$ cat src/rtl/layer_compositor.sv
// rtl/layer_compositor.sv - priority/OR layer compositor with per-pair overlap matrix
// Collision matrix compiled in only when LAYER_COMPOSITOR_COLLIDE_EN is defined.
module layer_compositor #(
  parameter int NUM_LAYERS = 4,
  parameter int BLEND_MODE = 0,
  parameter int NUM_PAIRS  = NUM_LAYERS * (NUM_LAYERS - 1) / 2
) (
  input  logic                     pixel_clk,
  input  logic                     rst_n,
  input  logic                     fsync,
  input  logic                     active,
  input  logic [NUM_LAYERS-1:0]    layer_active,
  input  logic [NUM_LAYERS*24-1:0] layer_pixel,
  input  logic                     override_en,
  input  logic [23:0]              override_pixel,
  output logic [23:0]              pixel_out,
  output logic [NUM_PAIRS-1:0]     collide_frame,
  output logic                     collide_pulse
);

  if (NUM_LAYERS < 2 || NUM_LAYERS > 8) begin : g_bad_num_layers
    $error("layer_compositor: NUM_LAYERS must be in 2..8");
  end

  logic                     s1_active;
  logic [NUM_LAYERS-1:0]    s1_layer_active;
  logic [NUM_LAYERS*24-1:0] s1_layer_pixel;
  logic                     s1_override_en;
  logic [23:0]              s1_override_pixel;
  logic [23:0]              blend;
  logic [23:0]              pixel_next;

  always_ff @(posedge pixel_clk or negedge rst_n) begin
    if (!rst_n) begin
      s1_active         <= 1'b0;
      s1_layer_active   <= '0;
      s1_layer_pixel    <= '0;
      s1_override_en    <= 1'b0;
      s1_override_pixel <= '0;
    end else begin
      s1_active         <= active;
      s1_layer_active   <= layer_active;
      s1_layer_pixel    <= layer_pixel;
      s1_override_en    <= override_en;
      s1_override_pixel <= override_pixel;
    end
  end

  // Priority walks from the top index down so the lowest active index is written last.
  always_comb begin
    blend = '0;
    if (BLEND_MODE == 0) begin
      for (int i = NUM_LAYERS - 1; i >= 0; i--) begin
        if (s1_layer_active[i]) blend = s1_layer_pixel[24*i +: 24];
      end
    end else begin
      for (int i = 0; i < NUM_LAYERS; i++) begin
        if (s1_layer_active[i]) blend = blend | s1_layer_pixel[24*i +: 24];
      end
    end
  end

  always_comb begin
    pixel_next = '0;
    if (s1_override_en)   pixel_next = s1_override_pixel;
    else if (s1_active)   pixel_next = blend;
  end

  always_ff @(posedge pixel_clk or negedge rst_n) begin
    if (!rst_n) pixel_out <= '0;
    else        pixel_out <= pixel_next;
  end

`ifdef LAYER_COMPOSITOR_COLLIDE_EN
  logic [NUM_PAIRS-1:0] hit;
  logic [NUM_PAIRS-1:0] acc;
  logic [NUM_PAIRS-1:0] frame_next;

  // Row-major upper-triangle pair indexing; override does not mask detection.
  always_comb begin
    hit = '0;
    for (int i = 0; i < NUM_LAYERS; i++) begin
      for (int j = i + 1; j < NUM_LAYERS; j++) begin
        hit[i*NUM_LAYERS - i*(i+1)/2 + (j-i-1)] =
          s1_active & s1_layer_active[i] & s1_layer_active[j];
      end
    end
  end

  assign frame_next = acc | hit;

  // The fsync-cycle hit goes into the closing frame only, never into the new one.
  always_ff @(posedge pixel_clk or negedge rst_n) begin
    if (!rst_n) begin
      acc           <= '0;
      collide_frame <= '0;
      collide_pulse <= 1'b0;
    end else if (fsync) begin
      acc           <= '0;
      collide_frame <= frame_next;
      collide_pulse <= |frame_next;
    end else begin
      acc           <= frame_next;
      collide_pulse <= 1'b0;
    end
  end
`else
  logic unused_fsync;
  assign unused_fsync  = fsync;
  assign collide_frame = '0;
  assign collide_pulse = 1'b0;
`endif

endmodule

$ cat config.mk
export PLATFORM = asap7
export DESIGN_NAME = layer_compositor
export DESIGN_NICKNAME = d
export VERILOG_FILES = /design/src/rtl/layer_compositor.sv
export SDC_FILE = /design/constraint.sdc
export NUM_CORES = 1
export LEC_CHECK = 0
export ABC_AREA = 1
export BUFFER_PORTS_ARGS = -buffer_cell BUFx4_ASAP7_75t_R
export CORE_MARGIN = 3
export CORE_UTILIZATION = 54
export CORNER = TC
export CTS_CLUSTER_DIAMETER = 5
export CTS_CLUSTER_SIZE = 28
export DETAILED_ROUTE_END_ITERATION = 12
export PLACE_DENSITY = 0.84
export SYNTH_ARGS = -nofsm -noshare
export SYNTH_HDL_FRONTEND = slang
export SYNTH_SLANG_ARGS = --single-unit
$ cat constraint.sdc
# times in ps, capacitances in fF
create_clock -name pixel_clk -period 216 [get_ports pixel_clk]
set_input_delay 54 -clock pixel_clk [delete_from_list [all_inputs] [get_ports pixel_clk]]
set_output_delay 54 -clock pixel_clk [all_outputs]
set_load 10 [all_outputs]
==> run_results.csv, run 1 <==
group,metric,value,unit
timing,rsz0062_at_grt,"true",
routing,vias,6886,
global_routing,track_usage,8.59,%
routing,avgViaCountPerCell,5.99,
layout,finish.instance_area,135,sq um
timing,worst_pin_slew,173,ps
layout,nFillCells,494,
global_routing,overflow,0,
global_routing,grt_pass1_vias,6408,
power_and_ir_drop,power_frac_clock,40.1,%
worst_setup_path,crit_start,"pixel_out[20]",
worst_hold_path,worstHoldStart,"active",
floorplanning,die_w,18.6,um
global_routing,grt_max_degree,49,
power_and_ir_drop,p_sw_share,31.5,%
synthesis,yosys-top-cells-area,"DFFASRHQNx1, AOI21x1, NAND2x1, NOR2x1, INVx1",
power_and_ir_drop,irDropWorstVdd,5.45,mV
place,dpl-instance-area,108,sq um
global_routing,grt_pass1_wl,3590,um
outcome,violations,"setup timing",
clock_tree,cts_buffer_depth,2,
synthesis,yosysMostFrequentCell,"DFFASRHQNx1",
synthesis,yosysWarningCount,1,
place,gp_congestion,0.554,
worst_setup_path,r2r-start,"s1_layer_active[2]",
synthesis,syn_inst,474,
synthesis,syn_area_per_cell,0.181,sq um
clock_tree,clock_sinks,150,
clock_tree,cts-root-buf,"BUFx4",
worst_setup_path,worst-r2r-cell-count,6,
clock_tree,cts-htree-levels,4,
synthesis,yosysTopAreaCellShare,66.3,%
layout,area_growth,57.1,%
clock_tree,clk_pin_slew,17,ps
worst_setup_path,rrSetupSlack,4,ps
layout,nets,1176,
layout,seqCellArea,56.9,sq um
timing,fin_crit,249,ps
place,placedCellCount,852,
floorplanning,start_util,56.4,%
layout,multi_input_area,21.5,sq um
clock_tree,clock_latency,87,ps
floorplanning,die_area,346,sq um
synthesis,ys_types,18,
timing,min_period_over_period,115,%
floorplanning,die_h,18.6,um
layout,post-route-util,88.5,%
synthesis,ys_async_sr_fraction,100,%
routing,post_drt_wl_per_cell,2.36,um
place,io_buffers,151,
power_and_ir_drop,leakage,93.2,nW
synthesis,synth_commonest_cells,"DFFASRHQNx1, INVx1, AOI21x1, NAND2x1, NOR2x1",
timing,worst_slack,-32.8,ps
clock_tree,cts_tree,"done",
worst_hold_path,min_delay_path_depth,3,
routing,drt-total-wl,2710,um
routing,drc,0,
layout,fin_cells,1150,
routing,drtIter0Drc,113,
place,hpwl,1510,um
power_and_ir_drop,p_seq_share,38.5,%
power_and_ir_drop,pwr-share-comb,21.4,%
timing,setup_violations,24,
layout,num_antenna_cells,0,
floorplanning,fp.coreArea,152,sq um
clock_tree,cts_buffers,17,
worst_setup_path,cp-start-kind,"flip-flop",
worst_hold_path,hold_class,"in -> reg",
outcome,run_status,"finished with violations",
run,cap_violations,0,
synthesis,yosysSeqAreaShare,66.3,%
worst_setup_path,path_max_fanout,1,
synthesis,ys_seq_elements,150,
timing,fmax,4020,MHz
timing,finClkSkew,6.91,ps
floorplanning,io_pins,160,
worst_setup_path,path_class,"reg -> out",
synthesis,synth.largest_area_cell,"DFFASRHQNx1",
routing,ant_nets,0,
power_and_ir_drop,p_int,1.26,mW
timing,relSlewSlack,46.0,%
power_and_ir_drop,power.switching,0.579,mW
synthesis,ys.flop_type,"DFFASRHQNx1",
floorplanning,rows,45,
worst_setup_path,arrival,195,ps
timing,drv_slew,0,
worst_setup_path,cp-end-kind,"primary output",
layout,final_layout_size_suffix_gt1_share,48.3,%
timing,final_hold_viol_count,0,
routing,first_pass_iters,4,
synthesis,synthesis.area,85.8,sq um
worst_setup_path,cp.required,162,ps
power_and_ir_drop,powerDensity,13600,nW/um^2
## registers in the layout, indices dropped and copies added (netlist names)
signal,cells
pixel_out,24
s1_active,1
s1_layer_pixel,96
s1_layer_active,4
s1_override_en,1
s1_override_pixel,24
## routing by layer
layer	wire, um	up-vias	global-route usage (%)
M2	623	3645	13.3
M7	0	-	0
M3	1420	688	18.3
M4	448	138	5.39
M1	-	2411	-
M5	223	2	5.32
M6	0	2	0
## area by class of cell
class,count,share of cell area (%)
repair inverters,3,0.368
flip-flops and latches,150,42.2
tie cells,157,5.10
inverters,75,2.60
repair buffers,426,27.9
clock inverters,12,1.16
well taps,90,1.95
clock buffers,20,2.76
multi-input cells,217,15.9
## power by group through the flow
stage | registers [mW] | logic (mW) | clock network [mW]
2_1_floorplan | 0.716 | 0.184 | 0
3_3_place_gp | 0.717 | 0.281 | 0
3_5_place_dp | 0.718 | 0.285 | 0
4_1_cts | 0.704 | 0.350 | 0.725
5_1_grt | 0.707 | 0.408 | 0.758
6_report | 0.706 | 0.393 | 0.736
## path summary, 6_finish.rpt
| path | end |
|---|---|
| min | s1_active |
| max in group asynchronous | s1_layer_pixel[65] |
| max | pixel_out[20] |
| max reg2reg | pixel_out[0] |
| min in group asynchronous | s1_layer_pixel[24] |
| min reg2reg | pixel_out[14] |
## stage by stage
stage               setup WS (ps)  power [mW]  TNS, ps  hold slack, ps
floorplan                    20.1       0.901        0            32.8
global placement             5.72       0.998        0            63.5
detailed placement           4.87        1.00        0            63.8
CTS                         -23.4        1.78     -513           -24.1
global route                -38.2        1.87     -741            3.07
finish                      -32.8        1.83     -539            8.77
## kinds of logic after synthesis
| logic type | count (synthesis) | share of synthesized area [%] |
|---|---|---|
| simple gates | 121 | 12.4 |
| other cells | 2 | 0.102 |
| flops | 150 | 66.3 |
| compound gates | 96 | 12.6 |
| buf+inv | 105 | 8.55 |
## critical path, stage by stage (launching register included)
cell	delay [ps]
DFFASRHQNx1	64
INVx1	17
BUFx6f	25
## layout by cell type (no fill, tap or decap)
cell,n
NAND2x1,48
CKINVDCx8,1
INVx1,73
OA21x2,24
TIEHIx1,150
DFFASRHQNx1,150
AOI21x1,48
OAI21x1,24
CKINVDCx5p33,2
NOR2x1,48
BUFx12f,1
INVx11,1
TIELOx1,7
INVx3,3
BUFx4,128
OR2x2,24
BUFx2,258
NAND2x2,1
INVx4,6
BUFx10,18
BUFx6f,31
INVx6,4
BUFx3,9
BUFx12,1
## what timing repair did
item,CTS,global route
setup buffers,0,7
endpoints found under the hold margin,149,60
resized for setup,49,8
cloned,0,3
setup endpoints to repair,38,48
hold buffers,178,78
Note: power is estimated with default switching activity, not from simulation.
==> inputs of run 2 (changes only) <==
--- a/config.mk
+++ b/config.mk
@@ -8,12 +8,12 @@
 export ABC_AREA = 1
 export BUFFER_PORTS_ARGS = -buffer_cell BUFx4_ASAP7_75t_R
 export CORE_MARGIN = 3
-export CORE_UTILIZATION = 54
+export CORE_UTILIZATION = 45
 export CORNER = TC
 export CTS_CLUSTER_DIAMETER = 5
 export CTS_CLUSTER_SIZE = 28
 export DETAILED_ROUTE_END_ITERATION = 12
-export PLACE_DENSITY = 0.84
+export PLACE_DENSITY = 0.73
 export SYNTH_ARGS = -nofsm -noshare
 export SYNTH_HDL_FRONTEND = slang
 export SYNTH_SLANG_ARGS = --single-unit
==> constraint.sdc (replaced) <==
# times in ps, capacitances in fF
create_clock -name pixel_clk -period 275 [get_ports pixel_clk]
set_input_delay 68.75 -clock pixel_clk [delete_from_list [all_inputs] [get_ports pixel_clk]]
set_output_delay 68.75 -clock pixel_clk [all_outputs]
set_load 10 [all_outputs]
==> run_results.csv, run 2 (synthesis results as in run 1) <==
group,metric,value,unit
global_routing,grt_max_degree,49,
timing,worst_slack,12.5,ps
layout,seqCellArea,56.9,sq um
layout,fin_cells,1021,
outcome,run_status,"finished, final reports clean",
worst_setup_path,worstPathCellList,"INVx1 -> BUFx4",
routing,ant_nets,0,
global_routing,grt_pass1_wl,3090,um
clock_tree,cts_buffer_depth,2,
layout,num_antenna_cells,0,
clock_tree,clock_sinks,150,
timing,holdWs,9.17,ps
timing,min_period_over_period,95.4,%
clock_tree,cts_tree,"done",
layout,nFillCells,820,
routing,drtIter0Drc,104,
routing,vias,5576,
layout,area_growth,43.1,%
timing,relSlewSlack,46.3,%
floorplanning,die_h,19.8,um
layout,largest_reg_flops,96,
worst_setup_path,arrival,194,ps
layout,post-route-util,66.0,%
floorplanning,start_util,46.1,%
clock_tree,clk_pin_slew,17,ps
layout,finish.instance_area,123,sq um
worst_setup_path,critPathMaxStageDelay,61,ps
floorplanning,die_area,392,sq um
run,cap_violations,0,
timing,rsz0062_at_grt,"false",
floorplanning,rows,50,
power_and_ir_drop,design_power_total,1.37,mW
layout,multi_input_area,21.5,sq um
clock_tree,cts-root-buf,"BUFx4",
timing,setup_tns,0,ps
place,gp_congestion,0.524,
power_and_ir_drop,irDropWorstVdd,5.59,mV
clock_tree,cts_setup_buffers,0,
clock_tree,cts-htree-levels,4,
floorplanning,die_w,19.8,um
power_and_ir_drop,powerDensity,11200,nW/um^2
global_routing,grt_pass1_vias,5821,
timing,setup_violations,0,
place,pre_cts_ws,50.4,ps
clock_tree,cts_buffers,17,
global_routing,track_usage,6.46,%
layout,final_layout_size_suffix_gt1_share,40.5,%
timing,fin_crit,262,ps
timing,finClkSkew,5.34,ps
layout,layout_common_cells,"BUFx4, DFFASRHQNx1, TIEHIx1",
layout,largest_registers,"s1_layer_pixel x96, pixel_out x24, s1_override_pixel x24",
worst_setup_path,path_class,"reg -> out",
worst_setup_path,cp-end-kind,"primary output",
routing,drt-total-wl,2020,um
place,dpl-instance-area,109,sq um
worst_setup_path,cp-start-kind,"flip-flop",
timing,fmax,3810,MHz
routing,first_pass_iters,2,
timing,worst_pin_slew,172,ps
floorplanning,io_pins,160,
layout,nets,1039,
power_and_ir_drop,leakage,80.0,nW
layout,regMostFlops,"s1_layer_pixel",
global_routing,overflow,0,
routing,avgViaCountPerCell,5.46,
timing,drv_slew,0,
place,io_buffers,151,
clock_tree,clock_latency,84,ps
floorplanning,fp.coreArea,186,sq um
layout,mostFrequentLayoutCell,"BUFx4",
place,hpwl,1510,um
routing,drc,0,
place,placedCellCount,864,
worst_setup_path,cpMaxStageDelayCell,"DFFASRHQNx1",
timing,final_hold_viol_count,0,
worst_setup_path,cp.required,206,ps
worst_hold_path,hold_class,"in -> reg",
worst_setup_path,path_max_fanout,1,
routing,post_drt_wl_per_cell,1.98,um
## run 2: cell count changes in the layout (fill, tap and decap cells not counted), moves of 2 or more
cell    previous run  this run
BUFx2            258       129
BUFx6f            31         4
BUFx4            128       152
INVx3              3         1
INVx4              6         4
INVx5              0         2
INVx6              4         2
## run 2: layout make-up
cell class	count	share of cell area, %
flip-flops and latches	150	46.3
inverters	75	2.85
well taps	100	2.38
multi-input cells	217	17.5
clock buffers	21	3.17
clock inverters	9	0.867
tie cells	157	5.60
repair buffers	292	21.3
## run 2: per-layer routing
layer | wire [um] | track usage (%) | share of wire, % | up-vias
M1 | - | - | - | 2135
M2 | 518 | 10.4 | 26 | 2976
M3 | 1030 | 13.7 | 51 | 346
M4 | 276 | 4.03 | 14 | 119
M5 | 194 | 3.66 | 9.6 | 0
M6 | 0 | 0 | 0 | 0
M7 | 0 | 0 | 0 | -
## run 2: critical path, delay by kind of cell (launching register included)
family | cells | cell delay [ps]
flip-flops | 1 | 61
buffers and inverters | 2 | 49
## run 2: where the power goes
group | switching (mW) | total, mW | internal (mW) | leakage, nW
clock | 0.256 | 0.562 | 0.306 | 6.75
combinational | 0.140 | 0.254 | 0.114 | 46.5
sequential | 0.0134 | 0.554 | 0.540 | 26.8
total | 0.410 | 1.37 | 0.959 | 80.0
## run 2: path summary, 6_finish.rpt
check,startpoint,end,slack (ps),cells after the start
max,pixel_out[21],pixel_out[21],13,2
max in group asynchronous,rst_n,s1_layer_pixel[60],163,3
min reg2reg,s1_override_pixel[16],pixel_out[16],58,2
max reg2reg,s1_layer_active[2],pixel_out[17],42,5
min,override_pixel[13],s1_override_pixel[13],9,2
min in group asynchronous,rst_n,s1_override_pixel[14],13,2
## run 2: what timing repair did
item                       4_1_cts  5_1_grt
setup endpoints to repair        0        0
hold buffers                   126        1
hold endpoints to repair       126        8
resized for setup                0        0
==> inputs of run 3 (changes only) <==
--- a/config.mk
+++ b/config.mk
@@ -8,12 +8,12 @@
 export ABC_AREA = 1
 export BUFFER_PORTS_ARGS = -buffer_cell BUFx4_ASAP7_75t_R
 export CORE_MARGIN = 3
-export CORE_UTILIZATION = 45
+export CORE_UTILIZATION = 54
 export CORNER = TC
 export CTS_CLUSTER_DIAMETER = 5
 export CTS_CLUSTER_SIZE = 28
 export DETAILED_ROUTE_END_ITERATION = 12
-export PLACE_DENSITY = 0.73
+export PLACE_DENSITY = 0.84
 export SYNTH_ARGS = -nofsm -noshare
 export SYNTH_HDL_FRONTEND = slang
 export SYNTH_SLANG_ARGS = --single-unit
==> run_results.csv, run 3 (synthesis results as in run 1) <==
group,metric,value,unit
worst_setup_path,reg2reg_to,"pixel_out[17]",
worst_setup_path,cp-start-kind,"flip-flop",
floorplanning,die_area,346,sq um
layout,largest_registers,"s1_layer_pixel x96, pixel_out x24, s1_override_pixel x24",
routing,m3_length,1120,um
power_and_ir_drop,powerDensity,11700,nW/um^2
routing,drtIter0Drc,83,
global_routing,grt_pass1_vias,5989,
layout,area_growth,43.1,%
timing,drv_slew,0,
power_and_ir_drop,leakage,81.0,nW
layout,multi_input_area,21.5,sq um
timing,rsz0062_at_grt,"false",
layout,mostFrequentLayoutCell,"BUFx4",
timing,fin_crit,259,ps
routing,drt-total-wl,2170,um
timing,min_period_over_period,94.1,%
floorplanning,fp.coreArea,152,sq um
floorplanning,start_util,56.4,%
clock_tree,cts-root-buf,"BUFx4",
clock_tree,clock_sinks,150,
global_routing,track_usage,7.81,%
clock_tree,cts-htree-levels,4,
outcome,run_status,"finished, final reports clean",
routing,avgViaCountPerCell,5.72,
worst_setup_path,worst-r2r-cell-count,5,
timing,setup_violations,0,
layout,num_antenna_cells,0,
worst_setup_path,cpMaxStageDelayCell,"DFFASRHQNx1",
routing,first_pass_iters,4,
floorplanning,rows,45,
layout,nets,1036,
worst_setup_path,arrival,190,ps
worst_setup_path,crit_start,"pixel_out[17]",
layout,seqCellArea,56.9,sq um
worst_setup_path,cp-end-kind,"primary output",
worst_setup_path,worstPathCellList,"INVx1 -> BUFx4",
routing,ant_nets,0,
clock_tree,clock_latency,84,ps
worst_setup_path,r2r-start,"s1_layer_active[2]",
timing,worst_pin_slew,172,ps
timing,fmax,3870,MHz
power_and_ir_drop,irDropWorstVdd,4.00,mV
clock_tree,cts_buffers,17,
clock_tree,cts_setup_buffers,0,
place,hpwl,1520,um
worst_hold_path,min_delay_path_depth,2,
worst_setup_path,rrSetupSlack,41,ps
clock_tree,cts_tree,"done",
layout,regMostFlops,"s1_layer_pixel",
run,cap_violations,0,
timing,holdWs,9.20,ps
layout,largest_reg_flops,96,
routing,wl_m4,322,um
worst_hold_path,worstHoldStart,"layer_pixel[5]",
timing,final_hold_viol_count,0,
layout,final_layout_size_suffix_gt1_share,40.4,%
place,gp_congestion,0.559,
floorplanning,die_h,18.6,um
layout,layout_common_cells,"BUFx4, DFFASRHQNx1, TIEHIx1",
clock_tree,clk_pin_slew,15,ps
timing,finClkSkew,5.30,ps
clock_tree,cts_buffer_depth,2,
place,io_buffers,151,
worst_hold_path,holdPathEnd,"s1_layer_pixel[5]",
routing,post_drt_wl_per_cell,2.15,um
floorplanning,io_pins,160,
worst_setup_path,path_max_fanout,1,
layout,nFillCells,611,
worst_hold_path,hold_class,"in -> reg",
worst_setup_path,cp.required,206,ps
timing,setup_tns,0,ps
floorplanning,die_w,18.6,um
worst_setup_path,path_class,"reg -> out",
global_routing,grt_max_degree,49,
global_routing,overflow,0,
global_routing,grt_pass1_wl,3280,um
routing,wl_m2,510,um
routing,vias,5770,
routing,drc,0,
timing,relSlewSlack,46.1,%
worst_setup_path,critPathMaxStageDelay,59,ps
-- run 3: changes by cell type in the layout (fill, tap and decap cells not counted), sizes merged --
cell	previous run	this run
BUF	313	316
INV	83	79
CKINVDC	1	0
-- run 3: worst max-delay path by stage --
stage / endpoint / depth (start not counted)
2_1_floorplan: pixel_out[10] / 7
3_3_place_gp: pixel_out[17] / 5
3_5_place_dp: pixel_out[17] / 5
4_1_cts: pixel_out[20] / 2
5_1_grt: pixel_out[17] / 2
6_report: pixel_out[17] / 2
-- run 3: timing repair --
action | CTS | global route
setup endpoints to repair | 0 | 0
hold buffers | 127 | 0
resized for setup | 0 | 0
endpoints found under the hold margin | 131 | 0
-- run 3: area by class of cell --
class | count | area share (%)
Clock buffer | 27 | 4.20
Clock inverter | 4 | 0.261
Inverter | 75 | 2.85
Multi-Input combinational cell | 217 | 17.5
Sequential cell | 150 | 46.3
Tap cell | 90 | 2.14
Tie cell | 157 | 5.59
Timing Repair Buffer | 289 | 21.1
-- run 3: power by group --
group / internal [mW] / total (mW) / switching, mW
logic: 0.113 / 0.255 / 0.142
registers: 0.541 / 0.554 / 0.0138
clock network: 0.387 / 0.628 / 0.241
-- run 3: worst max-delay path, delay by kind of cell (launching register included) --
family                 cells  cell delay, ps
buffers and inverters      2              46
DFF                        1              59
-- run 3: metrics by stage --
stage / cell area, sq um / util, % / instances / total power [mW] / setup WS, ps
6_report: 123 / 80.6 / 1009 / 1.44 / 16.3
3_3_place_gp: 108 / 71.0 / 851 / 0.783 / 54.6
4_1_cts: 123 / 80.6 / 1009 / 1.44 / 14.8
3_5_place_dp: 108 / 71.0 / 851 / 0.786 / 52.2
5_1_grt: 123 / 80.6 / 1009 / 1.47 / 7.47
2_1_floorplan: 92.6 / - / 629 / 0.707 / 79.1
-- run 3: routing by layer --
metal | up-vias | global-route usage [%] | share of wire, %
M1 | 2130 | - | -
M2 | 3108 | 12.0 | 24
M3 | 410 | 16.6 | 52
M4 | 122 | 5.07 | 15
M5 | 0 | 4.71 | 9.9
M6 | 0 | 0 | 0
M7 | - | 0 | 0
